[src/rtl/motor_pwm_driver_if.sv]
// Command/PWM bundle for the motor PWM driver: the controller drives the
// enable and commands, and the driver returns the PWM and status signals.
interface motor_pwm_driver_if #(
    parameter int cmd_l = 4
);
    logic             en;
    logic [cmd_l-1:0] speed_cmd;
    logic [cmd_l-1:0] dir_cmd;
    logic             pwm_l;
    logic             pwm_r;
    logic [cmd_l-1:0] duty_l;
    logic [cmd_l-1:0] duty_r;
    logic             period_end;
    logic             busy;

    modport master (
        output en, speed_cmd, dir_cmd,
        input  pwm_l, pwm_r, duty_l, duty_r, period_end, busy
    );

    modport slave (
        input  en, speed_cmd, dir_cmd,
        output pwm_l, pwm_r, duty_l, duty_r, period_end, busy
    );
endinterface

[src/rtl/motor_pwm_driver.sv]
// Differential-drive PWM generator: mixes speed/direction into clamped left/right
// duties, applies them per PWM period, and drains the running period on disable.
module motor_pwm_driver #(
    parameter int cmd_l       = 4,
    parameter int def_dir_cmd = 8,
    parameter int presc       = 4
) (
    input  logic               clk,
    input  logic               rst,
    motor_pwm_driver_if.slave  bus
);
    localparam int MAX = (1 << cmd_l) - 1;
    localparam int W   = cmd_l + 2;
    localparam int PW  = (presc > 1) ? $clog2(presc) : 1;

    localparam logic signed [W-1:0] DEF_DIR   = W'(def_dir_cmd);
    localparam logic [PW-1:0]       PRE_LAST  = PW'(presc - 1);
    localparam logic [cmd_l-1:0]    SLOT_LAST = cmd_l'(MAX - 1);

    typedef enum logic [1:0] {S_OFF, S_RUN, S_DRAIN} state_t;

    state_t           state_q, state_d;
    logic [PW-1:0]    pre_q, pre_d;
    logic [cmd_l-1:0] slot_q, slot_d;
    logic [cmd_l-1:0] duty_l_q, duty_l_d;
    logic [cmd_l-1:0] duty_r_q, duty_r_d;

    logic signed [W-1:0] turn, left_raw, right_raw;
    logic [cmd_l-1:0]    mix_l, mix_r;
    logic                active, tick, period_end;

    // Headroom of two bits keeps speed +/- turn exact before clamping.
    function automatic logic [cmd_l-1:0] clamp(input logic signed [W-1:0] v);
        if (v[W-1])
            return '0;
        else if (v[cmd_l])
            return cmd_l'(MAX);
        else
            return v[cmd_l-1:0];
    endfunction

    always_comb begin
        turn      = $signed({2'b00, bus.dir_cmd}) - DEF_DIR;
        left_raw  = $signed({2'b00, bus.speed_cmd}) + turn;
        right_raw = $signed({2'b00, bus.speed_cmd}) - turn;
        mix_l     = clamp(left_raw);
        mix_r     = clamp(right_raw);
    end

    assign active     = (state_q != S_OFF);
    assign tick       = (pre_q == PRE_LAST);
    assign period_end = active && tick && (slot_q == SLOT_LAST);

    always_comb begin
        state_d  = state_q;
        pre_d    = pre_q;
        slot_d   = slot_q;
        duty_l_d = duty_l_q;
        duty_r_d = duty_r_q;

        if (active) begin
            pre_d = tick ? '0 : pre_q + PW'(1);
            if (tick)
                slot_d = (slot_q == SLOT_LAST) ? '0 : slot_q + cmd_l'(1);
        end

        case (state_q)
            S_OFF: begin
                pre_d    = '0;
                slot_d   = '0;
                duty_l_d = '0;
                duty_r_d = '0;
                if (bus.en) begin
                    state_d  = S_RUN;
                    duty_l_d = mix_l;
                    duty_r_d = mix_r;
                end
            end
            S_RUN: begin
                if (!bus.en)
                    state_d = S_DRAIN;
                else if (period_end) begin
                    duty_l_d = mix_l;
                    duty_r_d = mix_r;
                end
            end
            S_DRAIN: begin
                if (period_end) begin
                    state_d  = S_OFF;
                    duty_l_d = '0;
                    duty_r_d = '0;
                end
            end
            default: state_d = S_OFF;
        endcase
    end

    always_ff @(posedge clk) begin
        if (!rst) begin
            state_q  <= S_OFF;
            pre_q    <= '0;
            slot_q   <= '0;
            duty_l_q <= '0;
            duty_r_q <= '0;
        end else begin
            state_q  <= state_d;
            pre_q    <= pre_d;
            slot_q   <= slot_d;
            duty_l_q <= duty_l_d;
            duty_r_q <= duty_r_d;
        end
    end

    assign bus.pwm_l      = active && (slot_q < duty_l_q);
    assign bus.pwm_r      = active && (slot_q < duty_r_q);
    assign bus.duty_l     = duty_l_q;
    assign bus.duty_r     = duty_r_q;
    assign bus.period_end = period_end;
    assign bus.busy       = active;
endmodule

[src/flat_wrapper.sv]
// flat-port wrapper written by rule: the top's interface ports become plain ports
module motor_pwm_driver_flat 
#(
    parameter int cmd_l       = 4,
    parameter int def_dir_cmd = 8,
    parameter int presc       = 4
)
  (clk, rst, bus_en, bus_speed_cmd, bus_dir_cmd, bus_pwm_l, bus_pwm_r, bus_duty_l, bus_duty_r, bus_period_end, bus_busy);
  motor_pwm_driver_if #(.cmd_l(cmd_l)) bus_i ();
  input  logic clk;
  input  logic rst;
  input wire logic [$bits(bus_i.en)-1:0] bus_en;
  input wire logic [$bits(bus_i.speed_cmd)-1:0] bus_speed_cmd;
  input wire logic [$bits(bus_i.dir_cmd)-1:0] bus_dir_cmd;
  output wire logic [$bits(bus_i.pwm_l)-1:0] bus_pwm_l;
  output wire logic [$bits(bus_i.pwm_r)-1:0] bus_pwm_r;
  output wire logic [$bits(bus_i.duty_l)-1:0] bus_duty_l;
  output wire logic [$bits(bus_i.duty_r)-1:0] bus_duty_r;
  output wire logic [$bits(bus_i.period_end)-1:0] bus_period_end;
  output wire logic [$bits(bus_i.busy)-1:0] bus_busy;
  assign bus_i.en = bus_en;
  assign bus_i.speed_cmd = bus_speed_cmd;
  assign bus_i.dir_cmd = bus_dir_cmd;
  assign bus_pwm_l = bus_i.pwm_l;
  assign bus_pwm_r = bus_i.pwm_r;
  assign bus_duty_l = bus_i.duty_l;
  assign bus_duty_r = bus_i.duty_r;
  assign bus_period_end = bus_i.period_end;
  assign bus_busy = bus_i.busy;
  motor_pwm_driver #(.cmd_l(cmd_l), .def_dir_cmd(def_dir_cmd), .presc(presc)) u_core (.clk(clk), .rst(rst), .bus(bus_i));
endmodule
[config.mk]
export PLATFORM = ihp-sg13g2
export DESIGN_NAME = motor_pwm_driver_flat
export DESIGN_NICKNAME = d
export VERILOG_FILES = /design/src/rtl/motor_pwm_driver_if.sv /design/src/rtl/motor_pwm_driver.sv /design/src/flat_wrapper.sv
export SDC_FILE = /design/constraint.sdc
export NUM_CORES = 1
export LEC_CHECK = 0
export ABC_AREA = 1
export CORE_ASPECT_RATIO = 1.25
export CORE_MARGIN = 20
export CORE_UTILIZATION = 30
export CTS_CLUSTER_SIZE = 8
export DETAILED_ROUTE_END_ITERATION = 8
export DONT_BUFFER_PORTS = 1
export SLEW_MARGIN = 5
export SYNTH_ARGS = -nofsm -noshare
export SYNTH_HDL_FRONTEND = slang
export SYNTH_SLANG_ARGS = --single-unit
[constraint.sdc]
create_clock -name clk -period 2.3 [get_ports clk]
set_clock_uncertainty 0.05 [all_clocks]
set_input_delay 0.46 -clock clk [delete_from_list [all_inputs] [get_ports clk]]
set_output_delay 0.46 -clock clk [all_outputs]
set_load 0.05 [all_outputs]
==> results of run 1 <==
## worst register-to-register path: cells and delay by family, from the launching register on
family / cells / stage delay (ns)
and+or+nand+nor: 4 / 0.52
AOI/OAI and AO/OA: 3 / 0.38
DFF: 1 / 0.23
buffers and inverters: 1 / 0.05
## metrics by stage
stage,hold WS [ns],setup WS (ns),util (%)
CTS,0.246,0.546,34.2
global route,0.277,0.509,34.2
detailed placement,0.235,0.749,33.0
global placement,0.233,0.766,33.0
finish,0.244,0.594,34.2
floorplan,0.216,0.704,-
## placed cells by master (no fill, tap or decap)
| cell | count |
|---|---|
| nor2b_2 | 2 |
| a21oi_2 | 3 |
| buf_4 | 5 |
| nor2b_1 | 3 |
| inv_1 | 22 |
| nand3_1 | 9 |
| a21oi_1 | 12 |
| tiehi | 16 |
| xnor2_1 | 4 |
| xor2_1 | 3 |
| nand2_1 | 31 |
| nor3_1 | 6 |
| o21ai_1 | 8 |
| nor2_1 | 17 |
| a22oi_1 | 2 |
| nand4_1 | 1 |
| dfrbpq_1 | 16 |
| inv_4 | 1 |
| buf_1 | 2 |
| nand2b_1 | 1 |
| nand2_2 | 6 |
| nor2_2 | 2 |
| a221oi_1 | 1 |
## area by class of cell
type	instances	share of cell area [%]
Multi-Input combinational cell	111	47.4
Sequential cell	16	36.9
Inverter	23	6.15
Tie cell	16	5.47
Clock buffer	5	3.42
Timing Repair Buffer	2	0.683
## registers in the layout (all words and copies together), names as in the netlist
name	flops
u_core.bus.duty_l	4
u_core.bus.duty_r	4
u_core.slot_q	4
u_core.pre_q	2
u_core.state_q	2
## how the worst max path moves through the flow
stage	start	slack (ns)	to
after floorplan	u_core.bus.duty_r[0]	0.70	bus_pwm_r
after global placement	u_core.bus.duty_l[1]	0.77	bus_pwm_l
after detailed placement	u_core.bus.duty_l[1]	0.75	bus_pwm_l
after CTS	u_core.bus.duty_l[1]	0.55	bus_pwm_l
after global routing	u_core.bus.duty_r[0]	0.51	bus_pwm_r
final	u_core.bus.duty_l[1]	0.59	bus_pwm_l
## power by group through the flow
stage	Sequential [W]	Combinational (W)	Clock, W
floorplan	0.000422	0.0000714	0
global placement	0.000426	0.0000818	0
CTS	0.000422	0.0000826	0.000147
finish	0.000422	0.0000818	0.000141
detailed placement	0.000427	0.0000824	0
global route	0.000424	0.0000929	0.000157
## kinds of logic after synthesis
group           count (synthesis)  synth area share, %
other cells                     1                0.372
xor+xnor                        7                 5.21
simple gates                   78                 33.0
flops                          16                 40.2
buf+inv                        25                 7.81
compound gates                 26                 13.4
## per-layer routing
layer	track usage, %	up-vias	part of all wire (%)
Metal1	-	527	-
Metal2	8.71	361	57
Metal3	5.31	10	41
Metal4	0.259	2	2.3
Metal5	0	-	0.15
==> results_dict.tcl, run 1 <==
set metrics [dict create \
    outcome "finished clean" \
    cp_num_cells 4 \
    drtIter0Drc 26 \
    yosys.area.top_type_share_pct 40.2 \
    fin_total_pwr_w 0.000645 \
    placed_cell_area_mm2 0.00205 \
    root_buffer "buf_4" \
    ys_top_cells_by_area "dfrbpq_1, nand2_1, nor2_1" \
    die_area_mm2 0.0146 \
    drv_slew 0 \
    p_leak_nw 253 \
    drt-total-wl_um 3410 \
    clk_pin_slew_ns 0.03 \
    max_freq_mhz 586 \
    timing.slew.headroom_pct 80.9 \
    wl_metal2_um 1930 \
    cts_max_level 2 \
    post-route-period-util_pct 74.2 \
    drv_fanout 0 \
    ant_nets 0 \
    yosysMostFrequentCell "nand2_1" \
    regArea_um2 784 \
    clockBufferDepth 2 \
    syn_to_final_growth_pct 8.93 \
    rr_endpoint "u_core.bus.duty_r[3]" \
    rr_worst_depth 8 \
    wl_metal3_um 1400 \
    route.detailed.drc 0 \
    die_y_um 130 \
    grt_usage_pct 3.46 \
    cts.sinks 16 \
    grt_start_max_net_pins 9 \
    p_int_w 0.000503 \
    cts_tree "done" \
    hpwl_um 2900 \
    setup_viol 0 \
    critical_path.slowest_cell "a21oi_1" \
    cts_resized 0 \
    grt_pass1_wl_um 5340 \
    clk_latency_ns 0.18 \
    path_max_fanout 4 \
    drt-pass1-iter-count 3 \
    antenna_found_initial 0 \
    pwr-share-seq_pct 65.4 \
    postCtsHoldBufs 0 \
    rsz0062_at_grt "no" \
    cp_top_family "compound AO/OA/AOI/OAI gates" \
    gp_congestion 0.495 \
    io_buffers 0 \
    ys_top_cells_by_count "nand2_1, inv_1, nor2_1, dfrbpq_1, a21oi_1" \
    cp.required_ns 1.79 \
    setup.worst_path.start_class "flip-flop" \
    fin_crit_ns 1.71 \
    worstSetupPathType "flip-flop to output port" \
    hold_end "u_core.pre_q[0]" \
    synth.avg_cell_area_um2 12.7 \
    syn_area_mm2 0.00195 \
    switchingPower_w 0.000141 \
    wl_per_cell_um 19.7 \
    reg2reg_from "u_core.state_q[0]" \
    hold_path_class "flip-flop to flip-flop" \
    hold_path.startpoint "u_core.pre_q[0]" \
    seq_area_frac_synth_pct 40.2 \
    synth_ff_type "dfrbpq_1" \
    finalInstanceArea_mm2 0.00212 \
    slowest_delay_ns 0.38 \
    yosysTopAreaCell "dfrbpq_1" \
    io_pins 23 \
    core_area_mm2 0.00622 \
    fin_nets 186 \
    die_x_um 112 \
    powerDensity_mw_per_mm2 303 \
    endpoint_kind "output port" \
    viasPerCell 5.20 \
    r2r_slack_ns 0.94 \
    multiInputGateArea_mm2 0.00101 \
    maxCapViolations 0 \
    fillers 448 \
    place_inst 168 \
    cp_cell_sequence "nor2_1 -> o21ai_1 -> nand2_1 -> a21oi_1" \
    yosys_warnings 1 \
    whs_path_depth 1 \
    crit_arrival_ns 1.20 \
    postCtsSetupRepairBufs 0 \
    final-hold-violation-count 0 \
    setup_tns_ns 0 \
    instances_no_fill 173 \
    taps 0 \
    cts_buffers 5 \
    worst_pin_slew_ns 0.479 \
    drive_above_1_share_pct 11.0 \
    ys_types 23 \
    route.metal4.wl_um 77 \
    syn_inst 153 \
    grt_overflow 0 \
    via_count 900 \
    ys_ff_latch 16 \
    p_comb_share_pct 12.7 \
    vdd_drop_max_mv 3.97 \
    pwr-share-clk_pct 21.9 \
    row_count 23 \
    initial_core_util_pct 31.4 \
    swShare_pct 21.9 \
    n_antenna_cell 0 \
    grt_pass1_vias 877 \
    crit_buf_inv 0 \
]
Note: power is estimated with default switching activity, not from simulation.
==> run 2: changes to the inputs <==
==> constraint.sdc (replaced) <==
create_clock -name clk -period 1.66 [get_ports clk]
set_clock_uncertainty 0.05 [all_clocks]
set_input_delay 0.332 -clock clk [delete_from_list [all_inputs] [get_ports clk]]
set_output_delay 0.332 -clock clk [all_outputs]
set_load 0.05 [all_outputs]
==> results_dict.tcl, run 2 (synthesis gave the netlist of run 1 again) <==
set metrics [dict create \
    die_y_um 130 \
    fillers 437 \
    worst_pin_slew_ns 0.429 \
    cp.required_ns 1.28 \
    cts_tree "done" \
    cts_buffers 5 \
    worstSetupPathType "flip-flop to output port" \
    viasPerCell 5.15 \
    hold_path.startpoint "rst" \
    clockBufferDepth 2 \
    crit_arrival_ns 1.10 \
    setup_viol 0 \
    hold_path_class "input pin to flip-flop" \
    route.detailed.drc 0 \
    cts_max_level 2 \
    grt_pass1_wl_um 5410 \
    fin_crit_ns 1.48 \
    gp_congestion 0.495 \
    final-hold-violation-count 0 \
    io_buffers 0 \
    reg2reg_from "u_core.state_q[0]" \
    setup.worst_path.start_class "flip-flop" \
    post-route-period-util_pct 89.3 \
    multiInputGateArea_mm2 0.00101 \
    vdd_drop_max_mv 1.81 \
    timing.slew.headroom_pct 82.9 \
    grt_usage_pct 3.51 \
    via_count 942 \
    drt-total-wl_um 3410 \
    postCtsHoldBufs 0 \
    fin_ws_ns 0.177 \
    worstSetupStartpoint "u_core.state_q[0]" \
    regArea_um2 784 \
    die_area_mm2 0.0146 \
    grt_start_max_net_pins 9 \
    postCtsSetupRepairBufs 0 \
    antenna_found_initial 0 \
    wl_per_cell_um 18.7 \
    io_pins 23 \
    hpwl_um 2920 \
    max_freq_mhz 674 \
    maxCapViolations 0 \
    powerDensity_mw_per_mm2 412 \
    instances_no_fill 183 \
    grt_overflow 0 \
    clk_pin_slew_ns 0.04 \
    syn_to_final_growth_pct 12.7 \
    grt_pass1_vias 938 \
    die_x_um 112 \
    n_antenna_cell 0 \
    drtIter0Drc 34 \
    initial_core_util_pct 31.4 \
    rsz0062_at_grt "no" \
    taps 0 \
    core_area_mm2 0.00622 \
    cts_resized 0 \
    drv_slew 0 \
    cts.sinks 16 \
    setup_tns_ns 0 \
    path_max_fanout 6 \
    p_leak_nw 251 \
    fin_nets 196 \
    mostFrequentLayoutCells "nand2_1, inv_1, nor2_1" \
    clk_latency_ns 0.19 \
    fin_total_pwr_w 0.000904 \
    dp_slack_ns 0.362 \
    row_count 23 \
    drt-pass1-iter-count 4 \
    drv_fanout 0 \
    root_buffer "buf_4" \
    ant_nets 0 \
    mostFrequentLayoutCell "nand2_1" \
    place_inst 178 \
    drive_above_1_share_pct 10.4 \
    hold_ws_ns 0.185 \
    outcome "finished clean" \
    endpoint_kind "output port" \
]
-- run 2: changes by cell type in the layout (fill, tap and decap cells not counted) --
| cell | delta |
|---|---|
| buf_1 | +10 |
-- run 2: critical path, cell delays in order, from the launching register on --
cell,delay [ns]
dfrbpq_1,0.23
nor2_2,0.10
nor2_2,0.09
nand4_1,0.21
inv_1,0.27
-- run 2: routing by layer --
metal   part of all wire [%]  up-vias  GRT usage (%)  routed length [µm]
Metal3                    44       10           5.53                1510
Metal1                     -      545              -                   -
Metal5                     0        -              0                   0
Metal2                    54      387           8.87                1850
Metal4                   1.6        0              0                  54
-- run 2: final cells by class --
| cell class | instances | share of cell area, % |
|---|---|---|
| multi-input combinational | 111 | 45.8 |
| clock buffer | 5 | 3.30 |
| tie | 16 | 5.28 |
| timing repair buffer | 12 | 3.96 |
| inverter | 23 | 5.95 |
| sequential | 16 | 35.7 |
-- run 2: worst paths after layout --
path	cells after the start	slack (ns)	endpoint
max	4	0.18	bus_period_end
min	2	0.19	u_core.bus.duty_r[3]
max reg2reg	8	0.38	u_core.bus.duty_r[3]
min reg2reg	1	0.24	u_core.pre_q[0]
-- run 2: power by group --
| group | internal (W) | total (W) | switching (W) |
|---|---|---|---|
| registers | 0.000546 | 0.000556 | 0.0000101 |
| clock network | 0.000110 | 0.000200 | 0.0000894 |
| logic | 0.0000466 | 0.000149 | 0.000102 |
-- run 2: stage by stage --
| step | util [%] | area [µm²] |
|---|---|---|
| 2_1_floorplan | - | 2060 |
| 3_3_place_gp | 34.2 | 2120 |
| 3_5_place_dp | 34.2 | 2120 |
| 4_1_cts | 35.3 | 2200 |
| 5_1_grt | 35.3 | 2200 |
| 6_report | 35.3 | 2200 |
==> run 3: changes to the inputs <==
--- a/config.mk
+++ b/config.mk
@@ -6,12 +6,13 @@
 export NUM_CORES = 1
 export LEC_CHECK = 0
 export ABC_AREA = 1
-export CORE_ASPECT_RATIO = 1.25
+export BUFFER_PORTS_ARGS = -buffer_cell sg13g2_buf_4
 export CORE_MARGIN = 20
-export CORE_UTILIZATION = 30
+export CORE_UTILIZATION = 50
 export CTS_CLUSTER_SIZE = 8
 export DETAILED_ROUTE_END_ITERATION = 8
-export DONT_BUFFER_PORTS = 1
+export PLACE_DENSITY = 0.74
+export RECOVER_POWER = 50
 export SLEW_MARGIN = 5
 export SYNTH_ARGS = -nofsm -noshare
 export SYNTH_HDL_FRONTEND = slang
==> results_dict.tcl, run 3 (synthesis gave the netlist of run 1 again) <==
set metrics [dict create \
    outcome "finished clean" \
    setup_tns_ns 0 \
    finalInstanceArea_mm2 0.00235 \
    wl_per_cell_um 18.3 \
    p_leak_nw 79.8 \
    route.detailed.drc 0 \
    critical_path.slowest_cell "nand4_1" \
    via_count 1051 \
    cts_max_level 2 \
    postCtsSetupRepairBufs 0 \
    mostFrequentLayoutCells "nand2_1, inv_1, nor2_1" \
    grt_pass1_vias 1035 \
    setup.worst_path.start_class "flip-flop" \
    cts_buffers 5 \
    die_y_um 102 \
    cp_cell_sequence "nor2_2 -> nor2_2 -> nand4_1 -> inv_1 -> buf_4" \
    critPathMostFrequentCell "nor2_2" \
    cts_tree "done" \
    drive_above_1_share_pct 16.5 \
    mostFrequentLayoutCell "nand2_1" \
    place_inst 189 \
    timing.slew.headroom_pct 82.1 \
    regArea_um2 784 \
    path_max_fanout 6 \
    gp_congestion 0.505 \
    fin_nets 207 \
    row_count 15 \
    root_buffer "buf_2" \
    core_area_mm2 0.00351 \
    taps 0 \
    multiInputGateArea_mm2 0.00101 \
    grt_overflow 0 \
    drt-pass1-iter-count 4 \
    io_buffers 22 \
    maxCapViolations 0 \
    antenna_found_initial 0 \
    cts_resized 0 \
    cp_top_family "simple AND/OR/NAND/NOR gates" \
    crit_buf_inv 2 \
    io_pins 23 \
    crit_arrival_ns 1.10 \
    worst_pin_slew_ns 0.448 \
    max_freq_mhz 674 \
    syn_to_final_growth_pct 20.6 \
    grt_pass1_wl_um 6060 \
    slowest_delay_ns 0.25 \
    rsz0062_at_grt "no" \
    n_antenna_cell 0 \
    fillers 202 \
    drtIter0Drc 57 \
    initial_core_util_pct 55.6 \
    drt-total-wl_um 3540 \
    die_x_um 102 \
    placed_cell_area_mm2 0.00236 \
    vdd_drop_max_mv 1.94 \
    final-hold-violation-count 0 \
    grt_usage_pct 5.21 \
    hpwl_um 2980 \
    drv_fanout 0 \
    cp.required_ns 1.28 \
    endpoint_kind "output port" \
    grt_start_max_net_pins 9 \
    postCtsHoldBufs 0 \
    hold_ws_ns 0.249 \
    instances_no_fill 194 \
    hold_path_class "flip-flop to flip-flop" \
    ant_nets 0 \
    cts.sinks 16 \
    clockBufferDepth 2 \
    clk_latency_ns 0.19 \
    post-route-period-util_pct 89.4 \
    viasPerCell 5.42 \
    fin_crit_ns 1.48 \
    setup_viol 0 \
    die_area_mm2 0.0105 \
    clk_pin_slew_ns 0.05 \
    worstSetupPathType "flip-flop to output port" \
    powerDensity_mw_per_mm2 370 \
    drv_slew 0 \
]
-- run 3: changes by cell type in the layout (fill, tap and decap cells not counted), sizes merged --
cell and delta:
buf +10, dlygate4sd2 +1
-- run 3: where the power goes --
| part | switching [W] | internal (W) |
|---|---|---|
| sequential | 0.0000115 | 0.000544 |
| combinational | 0.000108 | 0.0000615 |
| clock | 0.0000862 | 0.0000596 |
| total | 0.000206 | 0.000665 |
-- run 3: layer usage --
metal	GRT usage, %	routed length, µm	part of all wire, %	vias up
Metal1	-	-	-	566
Metal2	14.0	1890	53	458
Metal3	7.63	1490	42	27
Metal4	0	161	4.5	0
Metal5	0	0	0	-
-- run 3: layout make-up --
type                            count  area share, %
Timing Repair Buffer               23           11.4
Clock buffer                        5           1.93
Sequential cell                    16           33.3
Inverter                           23           5.56
Multi-Input combinational cell    111           42.8
Tie cell                           16           4.94
-- run 3: worst register-to-register path, stage delays in order (launching register included) --
cell      delay (ns)
dfrbpq_1        0.24
nor2_2          0.10
nor2_2          0.10
nand4_1         0.25
nand2_2         0.08
o21ai_1         0.23
inv_4           0.05
o21ai_1         0.06
a21oi_1         0.06
-- run 3: path summary, 6_finish.rpt --
path	from	endpoint	depth (start not counted)	slack, ns
setup / recovery	u_core.state_q[0]	bus_period_end	5	0.18
hold / removal	u_core.pre_q[0]	u_core.pre_q[0]	1	0.25
hold reg to reg	u_core.pre_q[0]	u_core.pre_q[0]	1	0.25
setup reg to reg	u_core.state_q[0]	u_core.bus.duty_r[3]	8	0.31
-- run 3: metrics by stage --
step                worst slack (ns)  power, W  util, %
floorplan                      0.192  0.000683        -
global placement               0.350  0.000739     67.3
detailed placement             0.320  0.000744     67.3
CTS                            0.163  0.000885     68.6
global route                  0.0204  0.000906     67.0
finish                         0.176  0.000871     67.0
